`src/rtl/tile_spawner.sv`:
```
// -----------------------------------------------------------------------------
// tile_spawner
//   Holds a small preview queue of upcoming tiles and, on a spawn request,
//   pops the next tile, looks up its height in an external shape ROM, places
//   it at the top-centre spawn point, asks an external checker for a
//   collision, and either hands the tile to the consumer or enters a sticky
//   game-over state.
//
// Optional feature macro: TILE_SPAWNER_HOLD_EN
//   Defined   -> a one-slot hold buffer; hold_req_i in WAIT swaps the current
//                tile with the held one (or with the queue head if the hold is
//                empty), at most once per placed tile.
//   Undefined -> no hold storage; hold_req_i is ignored, hold outputs are 0.
//
// Ports
//   clk_i, reset_n_i            clock, asynchronous active-low reset
//   in_v_i/in_ready_o           queue push handshake
//   in_type_i/in_angle_i        pushed tile type / rotation
//   count_o                     queue occupancy
//   spawn_req_i                 spawn request pulse (remembered until served)
//   rom_addr_o/rom_max_y_i      shape-ROM address {type,angle} / max y reply
//   chk_v_o                     collision check request (held until done)
//   chk_done_i/chk_hit_i        check completion / collision result
//   tile_type_o/tile_angle_o    current tile
//   pos_x_o/pos_y_o             signed spawn position
//   v_o                         one-cycle "new tile placed" strobe
//   cm_is_ready_i               consumer has finished with the tile
//   done_o                      one-cycle spawn-complete strobe
//   game_over_o                 sticky: spawn was blocked
//   hold_req_i                  hold-swap request
//   hold_type_o/hold_angle_o    held tile (0 when empty)
// -----------------------------------------------------------------------------
module tile_spawner #(
   parameter int WIDTH_P   = 10,
   parameter int HEIGHT_P  = 22,
   parameter int DEPTH_P   = 4,
   parameter int COORD_W_P = 8
) (
   input  logic                          clk_i,
   input  logic                          reset_n_i,
   input  logic                          in_v_i,
   output logic                          in_ready_o,
   input  logic [2:0]                    in_type_i,
   input  logic [1:0]                    in_angle_i,
   output logic [$clog2(DEPTH_P+1)-1:0]  count_o,
   input  logic                          spawn_req_i,
   output logic [4:0]                    rom_addr_o,
   input  logic [1:0]                    rom_max_y_i,
   output logic                          chk_v_o,
   input  logic                          chk_done_i,
   input  logic                          chk_hit_i,
   output logic [2:0]                    tile_type_o,
   output logic [1:0]                    tile_angle_o,
   output logic signed [COORD_W_P-1:0]   pos_x_o,
   output logic signed [COORD_W_P-1:0]   pos_y_o,
   output logic                          v_o,
   input  logic                          cm_is_ready_i,
   output logic                          done_o,
   output logic                          game_over_o,
   input  logic                          hold_req_i,
   output logic [2:0]                    hold_type_o,
   output logic [1:0]                    hold_angle_o
);

   localparam int CNT_W = $clog2(DEPTH_P + 1);
   localparam int PTR_W = $clog2(DEPTH_P);

   localparam logic [2:0] ST_IDLE  = 3'd0;
   localparam logic [2:0] ST_FETCH = 3'd1;
   localparam logic [2:0] ST_CHECK = 3'd2;
   localparam logic [2:0] ST_ISSUE = 3'd3;
   localparam logic [2:0] ST_WAIT  = 3'd4;
   localparam logic [2:0] ST_OVER  = 3'd5;

   localparam logic signed [COORD_W_P-1:0] SPAWN_X = COORD_W_P'(WIDTH_P / 2 - 2);

   // Elaboration-time sanity checks on the parameter set.
   if (DEPTH_P < 2) begin : g_bad_depth
      $error("tile_spawner: DEPTH_P must be at least 2");
   end
   if ((WIDTH_P >= 2 ** (COORD_W_P - 1)) || (HEIGHT_P >= 2 ** (COORD_W_P - 1))) begin : g_bad_coord
      $error("tile_spawner: COORD_W_P too narrow for the playfield");
   end

   typedef struct packed {
      logic [2:0] kind;
      logic [1:0] angle;
   } tile_t;

   logic [2:0]                  state_q, state_d;
   logic                        pending_q, pending_d;
   tile_t                       cur_q, cur_d;
   logic signed [COORD_W_P-1:0] pos_x_q, pos_x_d;
   logic signed [COORD_W_P-1:0] pos_y_q, pos_y_d;
   logic [CNT_W-1:0]            count_q, count_d;
   logic [PTR_W-1:0]            wr_ptr_q, rd_ptr_q;
   tile_t                       mem_q [DEPTH_P];

   logic  push, pop, have_entry;
   tile_t head;

   assign in_ready_o = (count_q < CNT_W'(DEPTH_P));
   assign push       = in_v_i && in_ready_o;
   // An empty queue forwards the tile being pushed this cycle, so a waiting
   // spawn request is served on the same edge the tile arrives.
   assign have_entry = (count_q != '0) || push;
   assign head       = (count_q == '0) ? tile_t'({in_type_i, in_angle_i}) : mem_q[rd_ptr_q];
   assign done_o     = (state_q == ST_WAIT) && cm_is_ready_i;

`ifdef TILE_SPAWNER_HOLD_EN
   tile_t hold_q, hold_d;
   logic  hold_valid_q, hold_valid_d;
   logic  hold_used_q, hold_used_d;
`else
   logic  unused_hold_req;
   assign unused_hold_req = hold_req_i;
`endif

   // NOTE: every next-state signal gets a default before the case statement,
   // so no path leaves a variable unassigned and no latch is inferred.
   always_comb begin
      state_d   = state_q;
      pending_d = pending_q || spawn_req_i;
      cur_d     = cur_q;
      pos_x_d   = pos_x_q;
      pos_y_d   = pos_y_q;
      pop       = 1'b0;
`ifdef TILE_SPAWNER_HOLD_EN
      hold_d       = hold_q;
      hold_valid_d = hold_valid_q;
      hold_used_d  = done_o ? 1'b0 : hold_used_q;
`endif
      case (state_q)
         ST_IDLE: begin
            if ((pending_q || spawn_req_i) && have_entry) begin
               pop       = 1'b1;
               cur_d     = head;
               pending_d = 1'b0;
               state_d   = ST_FETCH;
            end
         end
         ST_FETCH: begin
            pos_x_d = SPAWN_X;
            // ~max_y == -(max_y + 1): the tile starts just above row 0.
            pos_y_d = ~{{(COORD_W_P - 2){1'b0}}, rom_max_y_i};
            state_d = ST_CHECK;
         end
         ST_CHECK: begin
            if (chk_done_i) state_d = chk_hit_i ? ST_OVER : ST_ISSUE;
         end
         ST_ISSUE: state_d = ST_WAIT;
         ST_WAIT: begin
            if (cm_is_ready_i) begin
               state_d = ST_IDLE;
            end
`ifdef TILE_SPAWNER_HOLD_EN
            else if (hold_req_i && !hold_used_q) begin
               if (hold_valid_q) begin
                  hold_d      = cur_q;
                  cur_d       = hold_q;
                  hold_used_d = 1'b1;
                  state_d     = ST_FETCH;
               end else if (have_entry) begin
                  hold_d       = cur_q;
                  hold_valid_d = 1'b1;
                  cur_d        = head;
                  pop          = 1'b1;
                  hold_used_d  = 1'b1;
                  state_d      = ST_FETCH;
               end
            end
`endif
         end
         ST_OVER: state_d = ST_OVER;
         default: state_d = ST_IDLE;
      endcase
   end

   always_comb begin
      count_d = count_q;
      case ({push, pop})
         2'b10:   count_d = count_q + 1'b1;
         2'b01:   count_d = count_q - 1'b1;
         default: count_d = count_q;
      endcase
   end

   // NOTE: sequential state uses non-blocking assignments so every register
   // samples the pre-edge values regardless of statement order.
   always_ff @(posedge clk_i or negedge reset_n_i) begin
      if (!reset_n_i) begin
         state_q   <= ST_IDLE;
         pending_q <= 1'b0;
         cur_q     <= '0;
         pos_x_q   <= '0;
         pos_y_q   <= '0;
         count_q   <= '0;
         wr_ptr_q  <= '0;
         rd_ptr_q  <= '0;
      end else begin
         state_q   <= state_d;
         pending_q <= pending_d;
         cur_q     <= cur_d;
         pos_x_q   <= pos_x_d;
         pos_y_q   <= pos_y_d;
         count_q   <= count_d;
         if (push) wr_ptr_q <= (wr_ptr_q == PTR_W'(DEPTH_P - 1)) ? '0 : wr_ptr_q + 1'b1;
         if (pop)  rd_ptr_q <= (rd_ptr_q == PTR_W'(DEPTH_P - 1)) ? '0 : rd_ptr_q + 1'b1;
      end
   end

   // NOTE: queue storage has no reset; the pointers and count decide which
   // entries are valid, so stale contents are never observed.
   always_ff @(posedge clk_i) begin
      if (push) mem_q[wr_ptr_q] <= tile_t'({in_type_i, in_angle_i});
   end

`ifdef TILE_SPAWNER_HOLD_EN
   always_ff @(posedge clk_i or negedge reset_n_i) begin
      if (!reset_n_i) begin
         hold_q       <= '0;
         hold_valid_q <= 1'b0;
         hold_used_q  <= 1'b0;
      end else begin
         hold_q       <= hold_d;
         hold_valid_q <= hold_valid_d;
         hold_used_q  <= hold_used_d;
      end
   end
   assign hold_type_o  = hold_q.kind;
   assign hold_angle_o = hold_q.angle;
`else
   assign hold_type_o  = 3'd0;
   assign hold_angle_o = 2'd0;
`endif

   assign count_o      = count_q;
   assign rom_addr_o   = cur_q;
   assign chk_v_o      = (state_q == ST_CHECK);
   assign v_o          = (state_q == ST_ISSUE);
   assign game_over_o  = (state_q == ST_OVER);
   assign tile_type_o  = cur_q.kind;
   assign tile_angle_o = cur_q.angle;
   assign pos_x_o      = pos_x_q;
   assign pos_y_o      = pos_y_q;

endmodule

```
`config.mk`:
```
export PLATFORM = ihp-sg13g2
export DESIGN_NAME = tile_spawner
export DESIGN_NICKNAME = d
export VERILOG_FILES = /design/src/rtl/tile_spawner.sv
export SDC_FILE = /design/constraint.sdc
export NUM_CORES = 1
export LEC_CHECK = 0
export BUFFER_PORTS_ARGS = -buffer_cell sg13g2_buf_2
export CAP_MARGIN = 20
export CORE_MARGIN = 35
export CORE_UTILIZATION = 53
export DETAILED_ROUTE_END_ITERATION = 10
export GPL_TIMING_DRIVEN = 1
export PLACE_DENSITY = 0.81
export SETUP_SLACK_MARGIN = 0.2
export SLEW_MARGIN = 20
export SYNTH_ARGS = -nofsm -noshare
export SYNTH_HDL_FRONTEND = slang
export SYNTH_SLANG_ARGS = --single-unit
```
`constraint.sdc`:
```
create_clock -name clk_i -period 1.1 [get_ports clk_i]
set_input_delay 0.165 -clock clk_i [delete_from_list [all_inputs] [get_ports clk_i]]
set_output_delay 0.165 -clock clk_i [all_outputs]
set_load 0.02 [all_outputs]
```
==> summary.md, run 1 <==
| Metric | Value |
|---|---|
| HP Class | `in -> reg` |
| R2R cell count | `5` |
| Initial Utilization | `57.3%` |
| Clock Pin Slew Worst Setup and Hold Paths | `0.04 ns` |
| Critical path type | `reg -> reg` |
| Pre-CTS setup slack | `0.0599 ns` |
| Max-fanout violation count | `0` |
| Fmax | `1030 MHz` |
| GP Congestion | `0.552` |
| Initial antenna violation count | `0` |
| Status | `finished clean` |
| Final setup margin | `0.131 ns` |
| TritonCTS buffer count | `9` |
| Hold depth | `2` |
| DR iter-0 viols | `123` |
| Commonest non-fill, non-tap cells in the layout | `43 x buf_2, 32 x dfrbpq_1, 31 x mux2_1` |
| Die H | `151 um` |
| Layout cell share with drive strength beyond 1 | `35.0%` |
| Top_reg_cell synth | `dfrbpq_1` |
| WP data arrival | `1.05 ns` |
| Top cell type's share of synthesized area | `54.7%` |
| Reg-to-Reg End | `rd_ptr_q[1]` |
| Clk_skew | `0.00899 ns` |
| Slew headroom | `91.4%` |
| Reg2reg start | `state_q[0]` |
| Crit-path max FO | `8` |
| Synth Area per Inst | `21.4 um2` |
| Final Cycle Share | `88.1%` |
| Drt total wl | `7940 um` |
| Core Area | `6100 um2` |
| Chip Width | `151 um` |
| Commonest non-fill, non-tap cell in the layout | `buf_2` |
| Vias per cell | `5.68` |
| Number of port buffers | `41` |
| Least-Margin Pin Slew | `0.216 ns` |
| Hold Vio Cnt, Final | `0` |
| DRC errors left | `0` |
| Synth Register Bits | `39` |
| Gate Count Post-Synth | `163` |
| R2R setup slack | `0.13 ns` |
| Tap cells | `0` |
| Vias in the first global route | `1431` |
| Hold Path Origin | `rom_max_y_i[0]` |
| Hold Path Sink | `pos_y_o[0]` |
| Antenna cells | `0` |
| Yosys warns | `1` |
| Startpoint Class | `register` |
| Full die area | `22800 um2` |
| Total grt overflow | `0` |
| Detailed placement HPWL | `5780 um` |
| Synth area leader | `dfrbpq_1` |
| Synth area leaders | `dfrbpq_1 55%, mux2_1 16%, mux4_1 5.5%` |
| Distinct cell type count after synthesis | `30` |
| Metal2 wire length | `4450 um` |
| Metal3 routed WL | `3130 um` |
| PwrDens | `1320 nW/um2` |
| Max-slew violation count | `0` |
| Hold_buf cts | `0` |
| Clock sink count | `39` |
| First-pass GRT wire length | `10400 um` |
| CP endpoint kind | `register` |
| Final ANT Viol Nets | `0` |
| Total design power | `6.00 mW` |
| Post-Syn Area | `3490 um2` |
| LEAKAGE | `135 nW` |
| CTS root buf | `buf_4` |
| Cells after DPL | `217` |
| Largest net degree at the start of global routing | `9` |
| WL/cell | `30.5 um` |
| Sequential area share after synthesis | `54.7%` |
| RSZ-0062 raised after global routing | `true` |
| Required @ worst endpoint | `1.18 ns` |
| Row cnt | `20` |
| Final setup fails | `0` |
| CTS max path bufs | `2` |
| H-tree depth | `3` |
| Final #Nets | `270` |
| Setup TNS | `0 ns` |
| Final Non-Filler Cells | `260` |
| Maximum vdd drop | `0.0172 V` |
| Pre-antenna DRT Iters | `4` |
| GRT Total Usage | `4.36%` |
| Synth-to-Final Area Change | `30.5%` |
| Vias | `1476` |
| Worst skew pair latency | `0.22 ns` |
| Wire length on Metal4 | `338 um` |
| CTS tree | `done` |
| Max cap viols | `0` |
| Final Critical Period | `0.969 ns` |
| Io pins | `54` |
==> critical path, cell delays in order (launching register included) <==
cell	delay, ns
dfrbpq_2	0.22
nor3_2	0.13
nand3_1	0.17
buf_8	0.14
nor2_2	0.06
xor2_1	0.12
==> kinds of logic after synthesis <==
group	after synthesis	share of synthesized area [%]
other	2	0.416
DFF	39	54.7
AOI/OAI and AO/OA	11	2.96
xor gates and xnor gates	6	2.49
and+or+nand+nor	37	11.1
muxes	36	21.6
buffers and inverters	32	6.76
==> worst max path at each step <==
| stage | from | endpoint | slack (ns) | cells after the start |
|---|---|---|---|---|
| floorplan | count_o[0] | tile_angle_o[0] | 0.21 | 4 |
| global placement | in_v_i | mem_q[1][2] | 0.11 | 5 |
| detailed placement | in_v_i | mem_q[1][1] | 0.06 | 5 |
| CTS | state_q[0] | game_over_o | 0.14 | 3 |
| global route | state_q[0] | rd_ptr_q[1] | 0.09 | 5 |
| finish | state_q[0] | rd_ptr_q[1] | 0.13 | 5 |
==> cell usage after synthesis, types with 2 or more instances <==
cell,count
dfrbpq_1,39
mux2_1,31
buf_1,24
nand2_1,7
a21oi_1,6
inv_1,6
mux4_1,5
xnor2_1,5
nor2_1,4
nor3_2,4
o21ai_1,4
nand3b_1,3
nor2_2,3
or2_1,3
buf_4,2
nand3_1,2
nor4_1,2
==> layer usage <==
layer	share of wire, %	global-route usage [%]	vias up
Metal1	-	-	737
Metal4	4.3	0	3
Metal3	39	6.40	53
Metal2	56	11.6	683
Metal5	0.30	0	-
==> layout make-up <==
| class | count | area [um2] |
|---|---|---|
| clock buffer | 15 | 174 |
| clock inverter | 1 | 5.44 |
| fill | 239 | 1540 |
| inverter | 6 | 39.9 |
| multi-input combinational | 90 | 1370 |
| sequential | 39 | 1920 |
| tie | 31 | 225 |
| timing repair buffer | 78 | 815 |
==> through the flow <==
step           hold slack (ns)  util (%)  instance area [um2]
2_1_floorplan            0.247         -                 3710
3_3_place_gp             0.274      65.6                 4000
3_5_place_dp             0.284      65.6                 4000
4_1_cts                 0.0750      71.9                 4380
5_1_grt                 0.0660      74.7                 4550
6_report                0.0814      74.7                 4550
==> power breakdown <==
part / switching [mW] / internal [mW]
logic: 0.953 / 1.23
registers: 0.321 / 2.80
clock network: 0.327 / 0.364
==> what timing repair did <==
item,in CTS,in global routing
resized for setup,14,13
setup buffers,14,13
pin swaps,9,6
setup endpoints to repair,33,40
==> sequential cells by signal, summed over array words and instances (netlist names) <==
name          count
pos_y_o           3
count_o           3
pending_q         1
tile_type_o       3
wr_ptr_q          2
rd_ptr_q          2
tile_angle_o      2
state_q           3
mem_q            20
Power figures use the tool's default switching activity.
==> run 2: changes to the inputs <==
ABC_AREA = 1   (was not set)
CORE_MARGIN = 25   (was 35)
==> run 2 against run 1 <==
Compared with the run above: sequential share of layout area decreased by 2.3 points; synthesized cell count increased by 50%; highest routed layer is now Metal4; final area increased by 5.9%; non-clock buffer count increased by 26; critical path depth increased by 3; largest cell class unchanged.
==> summary.md, run 2 <==
| Metric | Value |
|---|---|
| CP endpoint kind | `register` |
| Die H | `132 um (-12%)` |
| Status | `finished clean` |
| WP data arrival | `1.19 ns (+0.14 ns)` |
| Maximum vdd drop | `0.0103 V (-40%)` |
| Least-Margin Pin Slew | `0.206 ns (-0.0102 ns)` |
| Vias per cell | `5.37 (-5.5%)` |
| Row cnt | `21 (+5.0%)` |
| Antenna cells | `0 (unchanged)` |
| DR iter-0 viols | `181 (+47%)` |
| Synth Area per Inst | `14.7 um2 (-31%)` |
| Drt total wl | `8020 um (+1.1%)` |
| Layout cell share with drive strength beyond 1 | `28.5% (-6.5 points)` |
| Final Critical Period | `1.09 ns (+0.122 ns)` |
| Commonest non-fill, non-tap cells in the layout | `51 x buf_2, 50 x buf_1, 34 x nand2_1` |
| H-tree depth | `3 (unchanged)` |
| Number of port buffers | `41 (unchanged)` |
| LEAKAGE | `142 nW (+5.4%)` |
| Initial Utilization | `55.4% (-1.8 points)` |
| Full die area | `17500 um2 (-23%)` |
| WL/cell | `22.2 um (-27%)` |
| CTS max path bufs | `2 (unchanged)` |
| Chip Width | `132 um (-12%)` |
| Commonest non-fill, non-tap cell in the layout | `buf_2` |
| Max reg flops | `20 (unchanged)` |
| PwrDens | `1320 nW/um2 (about the same)` |
| Metal2 wire length | `4210 um (-5.3%)` |
| Tap cells | `0 (unchanged)` |
| Required @ worst endpoint | `1.20 ns (+0.02 ns)` |
| Setup TNS | `0 ns (unchanged)` |
| Critical path type | `reg -> reg` |
| DRC errors left | `0 (unchanged)` |
| Crit-path max FO | `5 (-3)` |
| Vias in the first global route | `1829 (+28%)` |
| CTS tree | `done` |
| Top routing layer used | `Metal4` |
| Slew headroom | `91.8% (+0.41 points)` |
| Fmax | `917 MHz (-11%)` |
| Gate Count Post-Synth | `244 (+50%)` |
| Pre-antenna DRT Iters | `4 (unchanged)` |
| RSZ-0062 raised after global routing | `true` |
| Count leader, synth | `dfrbpq_1` |
| Io pins | `54 (unchanged)` |
| Synth-to-Final Area Change | `34.3%` |
| Detailed placement HPWL | `5260 um (-9.0%)` |
| Final #Nets | `372 (+38%)` |
| Top cells by instance count after synthesis | `39 x dfrbpq_1, 38 x nand2_1, 33 x o21ai_1` |
| Largest net degree at the start of global routing | `9 (unchanged)` |
| TritonCTS buffer count | `9 (unchanged)` |
| HP Class | `in -> reg` |
| Top_reg_cell synth | `dfrbpq_1` |
| Clock sink count | `39 (unchanged)` |
| Largest Register | `mem_q` |
| Final setup margin | `0.00894 ns (-0.122 ns)` |
| Yosys warns | `1 (unchanged)` |
| Core Area | `6480 um2 (+6.3%)` |
| Final setup fails | `0 (unchanged)` |
| Distinct cell type count after synthesis | `26 (-13%)` |
| Top cell type's share of synthesized area | `53.2% (-1.5 points)` |
| GP Congestion | `0.574 (+4.0%)` |
| Max cap viols | `0 (unchanged)` |
| Max-fanout violation count | `0 (unchanged)` |
| Metal3 routed WL | `3310 um (+5.9%)` |
| Final Cycle Share | `99.2% (+11 points)` |
| Startpoint Class | `register` |
| GRT Total Usage | `5.83% (+1.5 points)` |
| Vias | `1943 (+32%)` |
| Synth area leader | `dfrbpq_1` |
| Area of the multi-input gates | `1320 um2 (-4.0%)` |
| CTS root buf | `buf_4` |
| Total design power | `6.36 mW (+5.9%)` |
| Fillers | `266 (+11%)` |
| Clock Pin Slew Worst Setup and Hold Paths | `0.04 ns (about the same)` |
| Synth Register Bits | `39 (unchanged)` |
| Clk_skew | `0.00542 ns (-0.00357 ns)` |
| Post-Syn Area | `3590 um2 (+2.9%)` |
| Final ANT Viol Nets | `0 (unchanged)` |
| Max-slew violation count | `0 (unchanged)` |
| Sequential area share after synthesis | `53.2% (-1.5 points)` |
| Final core occ | `74.4% (-0.28 points)` |
| First-pass GRT wire length | `11300 um (+8.3%)` |
| Pre-CTS setup slack | `0.0883 ns (+0.0284 ns)` |
| Initial antenna violation count | `0 (unchanged)` |
| FF/Latch Area | `1920 um2 (unchanged)` |
| Total grt overflow | `0 (unchanged)` |
| Synth area leaders | `dfrbpq_1 53%, o21ai_1 8.3%, nand2_1 7.7%` |
| Wire length on Metal4 | `497 um (+47%)` |
| Worst skew pair latency | `0.23 ns (about the same)` |
| Hold Vio Cnt, Final | `0 (unchanged)` |
==> run 2: changes by cell type in the layout (fill, tap and decap cells not counted), moves of 3 or more <==
cell,previous run,this run
o21ai_1,4,33
nand3_1,2,8
nand3b_1,3,0
mux2_1,31,0
nand2_2,4,7
nor3_2,5,8
mux4_1,5,0
inv_1,5,27
buf_8,10,7
a21oi_1,6,21
nor2_1,2,10
nand2_1,4,34
buf_2,43,51
buf_1,30,50
==> run 2: cell families (layout without fill, tap and decap cells) <==
logic type | after synthesis | after routing | share of synthesized area, %
AO/OA/AOI/OAI | 56 | 56 | 14.1
XOR/XNOR | 4 | 4 | 1.62
buffers and inverters | 62 | 151 | 12.1
flip-flops | 39 | 39 | 53.2
other | 2 | 31 | 0.404
AND/OR/NAND/NOR | 81 | 81 | 18.5
==> run 2: critical path, cell delays in order (launching register included) <==
cell and delay (ns):
dfrbpq_2 0.20, nor3_2 0.16, nand3_1 0.16, buf_2 0.15, nor2_2 0.09, nand2_2 0.07, nand2_2 0.04, nor2_2 0.03
a21oi_1 0.07
==> run 2: layout make-up <==
| type | count | share of cell area (%) |
|---|---|---|
| inverter | 31 | 4.14 |
| timing repair buffer | 104 | 20.2 |
| tie | 31 | 4.67 |
| clock inverter | 1 | 0.113 |
| clock buffer | 15 | 3.61 |
| sequential | 39 | 39.9 |
| multi-input combinational | 141 | 27.3 |
==> run 2: per-stage QoR <==
stage	std cells	instance area, um2	hold slack [ns]
finish	362	4820	0.0749
global route	362	4820	0.0634
CTS	336	4460	0.0697
detailed placement	305	4100	0.281
global placement	305	4100	0.278
floorplan	273	3820	0.237
==> run 2: timing repair <==
item | in CTS | in global routing
gates resized for setup | 19 | 32
setup buffers | 15 | 26
hold buffers | 0 | 0
pin swaps | 10 | 14
endpoints found under the setup margin | 23 | 36
==> run 2: routing by layer <==
metal | up-vias | GRT usage, %
Metal1 | 996 | -
Metal2 | 872 | 15.1
Metal3 | 75 | 8.93
Metal4 | 0 | 0
Metal5 | - | 0
==> run 2: where the power goes <==
part / switching, mW / internal (mW) / total (mW)
Clock: 0.353 / 0.364 / 0.717
Combinational: 1.40 / 1.13 / 2.53
Sequential: 0.278 / 2.84 / 3.11
Total: 2.03 / 4.33 / 6.36
==> run 2: final timing paths <==
check	from	to	slack (ns)	depth (start not counted)
hold / removal	rom_max_y_i[0]	pos_y_o[0]	0.07	2
min in group asynchronous	reset_n_i	state_q[0]	0.19	1
hold reg to reg	mem_q[1][4]	mem_q[1][4]	0.30	2
setup reg to reg	state_q[1]	count_o[2]	0.009	8
max in group asynchronous	reset_n_i	pos_y_o[6]	0.64	2
setup / recovery	state_q[1]	count_o[2]	0.009	8
==> run 3: changes to the inputs <==
CELL_PAD_IN_SITES_DETAIL_PLACEMENT = 1   (was not set)
CELL_PAD_IN_SITES_GLOBAL_PLACEMENT = 2   (was not set)
CORE_UTILIZATION = 33   (was 53)
PLACE_DENSITY = not set   (was 0.81)
PLACE_DENSITY_LB_ADDON = 0.1   (was not set)
==> run 3 against run 2 <==
Compared with the run above: register-to-register slack better by 0.12 ns; die area up 36%; flip-flop and latch count unchanged; non-clock buffer count down 16; clock skew up 0.0021 ns; global-route usage down 1.0 points; final area down 1.6%; clock power down 2%; first-iteration DRC count down 81%.
==> summary.md, run 3 (synthesis gave the netlist of run 2 again) <==
| Metric | Value |
|---|---|
| Full die area | `23800 um2 (+36%)` |
| Reg2reg start | `count_o[1]` |
| Largest Register | `mem_q` |
| Setup TNS | `0 ns (unchanged)` |
| Metal4 Usage GRT | `0% (unchanged)` |
| Synth-to-Final Area Change | `32.1%` |
| Fillers | `771 (+190%)` |
| RSZ-0062 raised after global routing | `true` |
| TritonCTS buffer count | `9 (unchanged)` |
| Final ANT Viol Nets | `0 (unchanged)` |
| Max cap viols | `0 (unchanged)` |
| Die H | `154 um (+17%)` |
| Antenna cells | `0 (unchanged)` |
| CTS root buf | `buf_4` |
| Pre-antenna DRT Iters | `4 (unchanged)` |
| HP Class | `in -> reg` |
| Commonest non-fill, non-tap cell in the layout | `buf_2` |
| Max-fanout violation count | `0 (unchanged)` |
| LEAKAGE | `359 nW (+150%)` |
| Slew headroom | `91.0% (-0.74 points)` |
| Detailed placement HPWL | `6070 um (+16%)` |
| Status | `finished clean` |
| First-pass GRT wire length | `12400 um (+9.8%)` |
| Final #Nets | `356 (-4.3%)` |
| Hold Vio Cnt, Final | `0 (unchanged)` |
| Worst skew pair latency | `0.23 ns (about the same)` |
| Fmax | `1000 MHz (+9.6%)` |
| CP endpoint kind | `output pin` |
| Largest net degree at the start of global routing | `9 (unchanged)` |
| Core Area | `10600 um2 (+63%)` |
| Worst hold slack | `0.0760 ns (+0.00114 ns)` |
| Commonest non-fill, non-tap cells in the layout | `50 x buf_2, 35 x nand2_1, 33 x o21ai_1, 33 x dfrbpq_1, 32 x buf_1` |
| Vias in the first global route | `1849 (+1.1%)` |
| DRC errors left | `0 (unchanged)` |
| Critical path type | `reg -> out` |
| Routing usage on Metal3 | `7.35% (-1.6 points)` |
| Metal2 Usage GRT | `12.4% (-2.7 points)` |
| Drt total wl | `7920 um (-1.3%)` |
| Reg-to-Reg End | `count_o[1]` |
| Chip Width | `154 um (+17%)` |
| Vias per cell | `5.03 (-6.3%)` |
| Hold Path Sink | `pos_y_o[1]` |
| GP Congestion | `0.531 (-7.5%)` |
| Maximum vdd drop | `0.00974 V (-5.0%)` |
| Clock sink count | `39 (unchanged)` |
| CTS max path bufs | `2 (unchanged)` |
| Initial Utilization | `33.9% (-22 points)` |
| Max-slew violation count | `0 (unchanged)` |
| H-tree depth | `3 (unchanged)` |
| Clk_skew | `0.00752 ns (+0.00209 ns)` |
| Final Cycle Share | `90.5% (-8.7 points)` |
| WL/cell | `22.9 um (+3.3%)` |
| Io pins | `54 (unchanged)` |
| Tap cells | `0 (unchanged)` |
| Total design power | `6.25 mW (-1.7%)` |
| Total grt overflow | `0 (unchanged)` |
| Clock Pin Slew Worst Setup and Hold Paths | `0.04 ns (about the same)` |
| Least-Margin Pin Slew | `0.225 ns (+0.0186 ns)` |
| Final Critical Period | `0.996 ns (-0.0954 ns)` |
| GRT Total Usage | `4.78% (-1.0 points)` |
| Vias | `1741 (-10%)` |
| Hold depth | `2 (unchanged)` |
| Busiest grt layer | `Metal2` |
| R2R cell count | `8 (unchanged)` |
| DR iter-0 viols | `35 (-81%)` |
| PwrDens | `1320 nW/um2 (-0.16%)` |
| Max reg flops | `20 (unchanged)` |
| CTS tree | `done` |
| R2R setup slack | `0.13 ns (+0.12 ns)` |
| Hold Path Origin | `rom_max_y_i[1]` |
| Crit-path max FO | `4 (-1)` |
| Number of port buffers | `41 (unchanged)` |
| Metal2 wire length | `4390 um (+4.3%)` |
| WP data arrival | `0.83 ns (-0.36 ns)` |
| Layout cell share with drive strength beyond 1 | `29.8% (+1.3 points)` |
| Final setup fails | `0 (unchanged)` |
| Metal3 routed WL | `3520 um (+6.2%)` |
| Row cnt | `27 (+29%)` |
| Startpoint Class | `register` |
| Initial antenna violation count | `0 (unchanged)` |
| Wire length on Metal4 | `6 um (-99%)` |
| Final core occ | `44.8% (-30 points)` |
| Required @ worst endpoint | `0.94 ns (-0.26 ns)` |
[run 3: changes by cell type in the layout (fill, tap and decap cells not counted), sizes merged]
cell	change
buf	-16
[run 3: cell type report]
class	count	area [um2]	share of cell area (%)
tie	31	225	4.74
sequential	39	1920	40.5
clock buffer	15	174	3.67
multi-input combinational	141	1320	27.8
inverter	31	200	4.21
clock inverter	1	5.44	0.115
timing repair buffer	88	898	18.9
[run 3: how the worst max path moves through the flow]
| stage | start | end | slack, ns | cells past startpoint |
|---|---|---|---|---|
| floorplan | count_o[2] | mem_q[1][0] | 0.20 | 6 |
| CTS | state_q[0] | game_over_o | 0.1 | 4 |
| finish | state_q[0] | game_over_o | 0.10 | 4 |
| global placement | in_v_i | mem_q[1][3] | 0.12 | 6 |
| detailed placement | count_o[0] | count_o[2] | 0.1 | 8 |
| global route | count_o[1] | count_o[2] | 0.04 | 8 |
[run 3: critical path: stages (launching register included)]
cell and delay, ns:
dfrbpq_1 0.19, buf_2 0.11, inv_2 0.06, nor3_2 0.12
buf_2 0.13
[run 3: stage by stage]
| step | cells | instance area, um2 | worst slack (ns) |
|---|---|---|---|
| after detailed placement | 307 | 4150 | 0.0991 |
| after global placement | 306 | 4150 | 0.118 |
| after CTS | 337 | 4630 | 0.0989 |
| final | 346 | 4740 | 0.104 |
| after floorplan | 273 | 3820 | 0.204 |
| after global routing | 346 | 4740 | 0.0378 |
[run 3: repair_timing]
| item | CTS | global route |
|---|---|---|
| hold buffers | 0 | 0 |
| endpoints found under the setup margin | 36 | 47 |
| gates resized for setup | 35 | 13 |
| setup buffers | 14 | 9 |
| pin swaps | 13 | 11 |
| endpoints found under the hold margin | 0 | 0 |
[run 3: power by group]
| part | total, mW | internal [mW] | switching, mW |
|---|---|---|---|
| clock network | 0.705 | 0.364 | 0.341 |
| registers | 3.09 | 2.83 | 0.253 |
| logic | 2.46 | 1.12 | 1.33 |
[run 3: routing by layer]
layer,up-vias,part of all wire [%]
Metal4,0,0.076
Metal5,-,0
Metal3,6,44
Metal1,961,-
Metal2,774,55
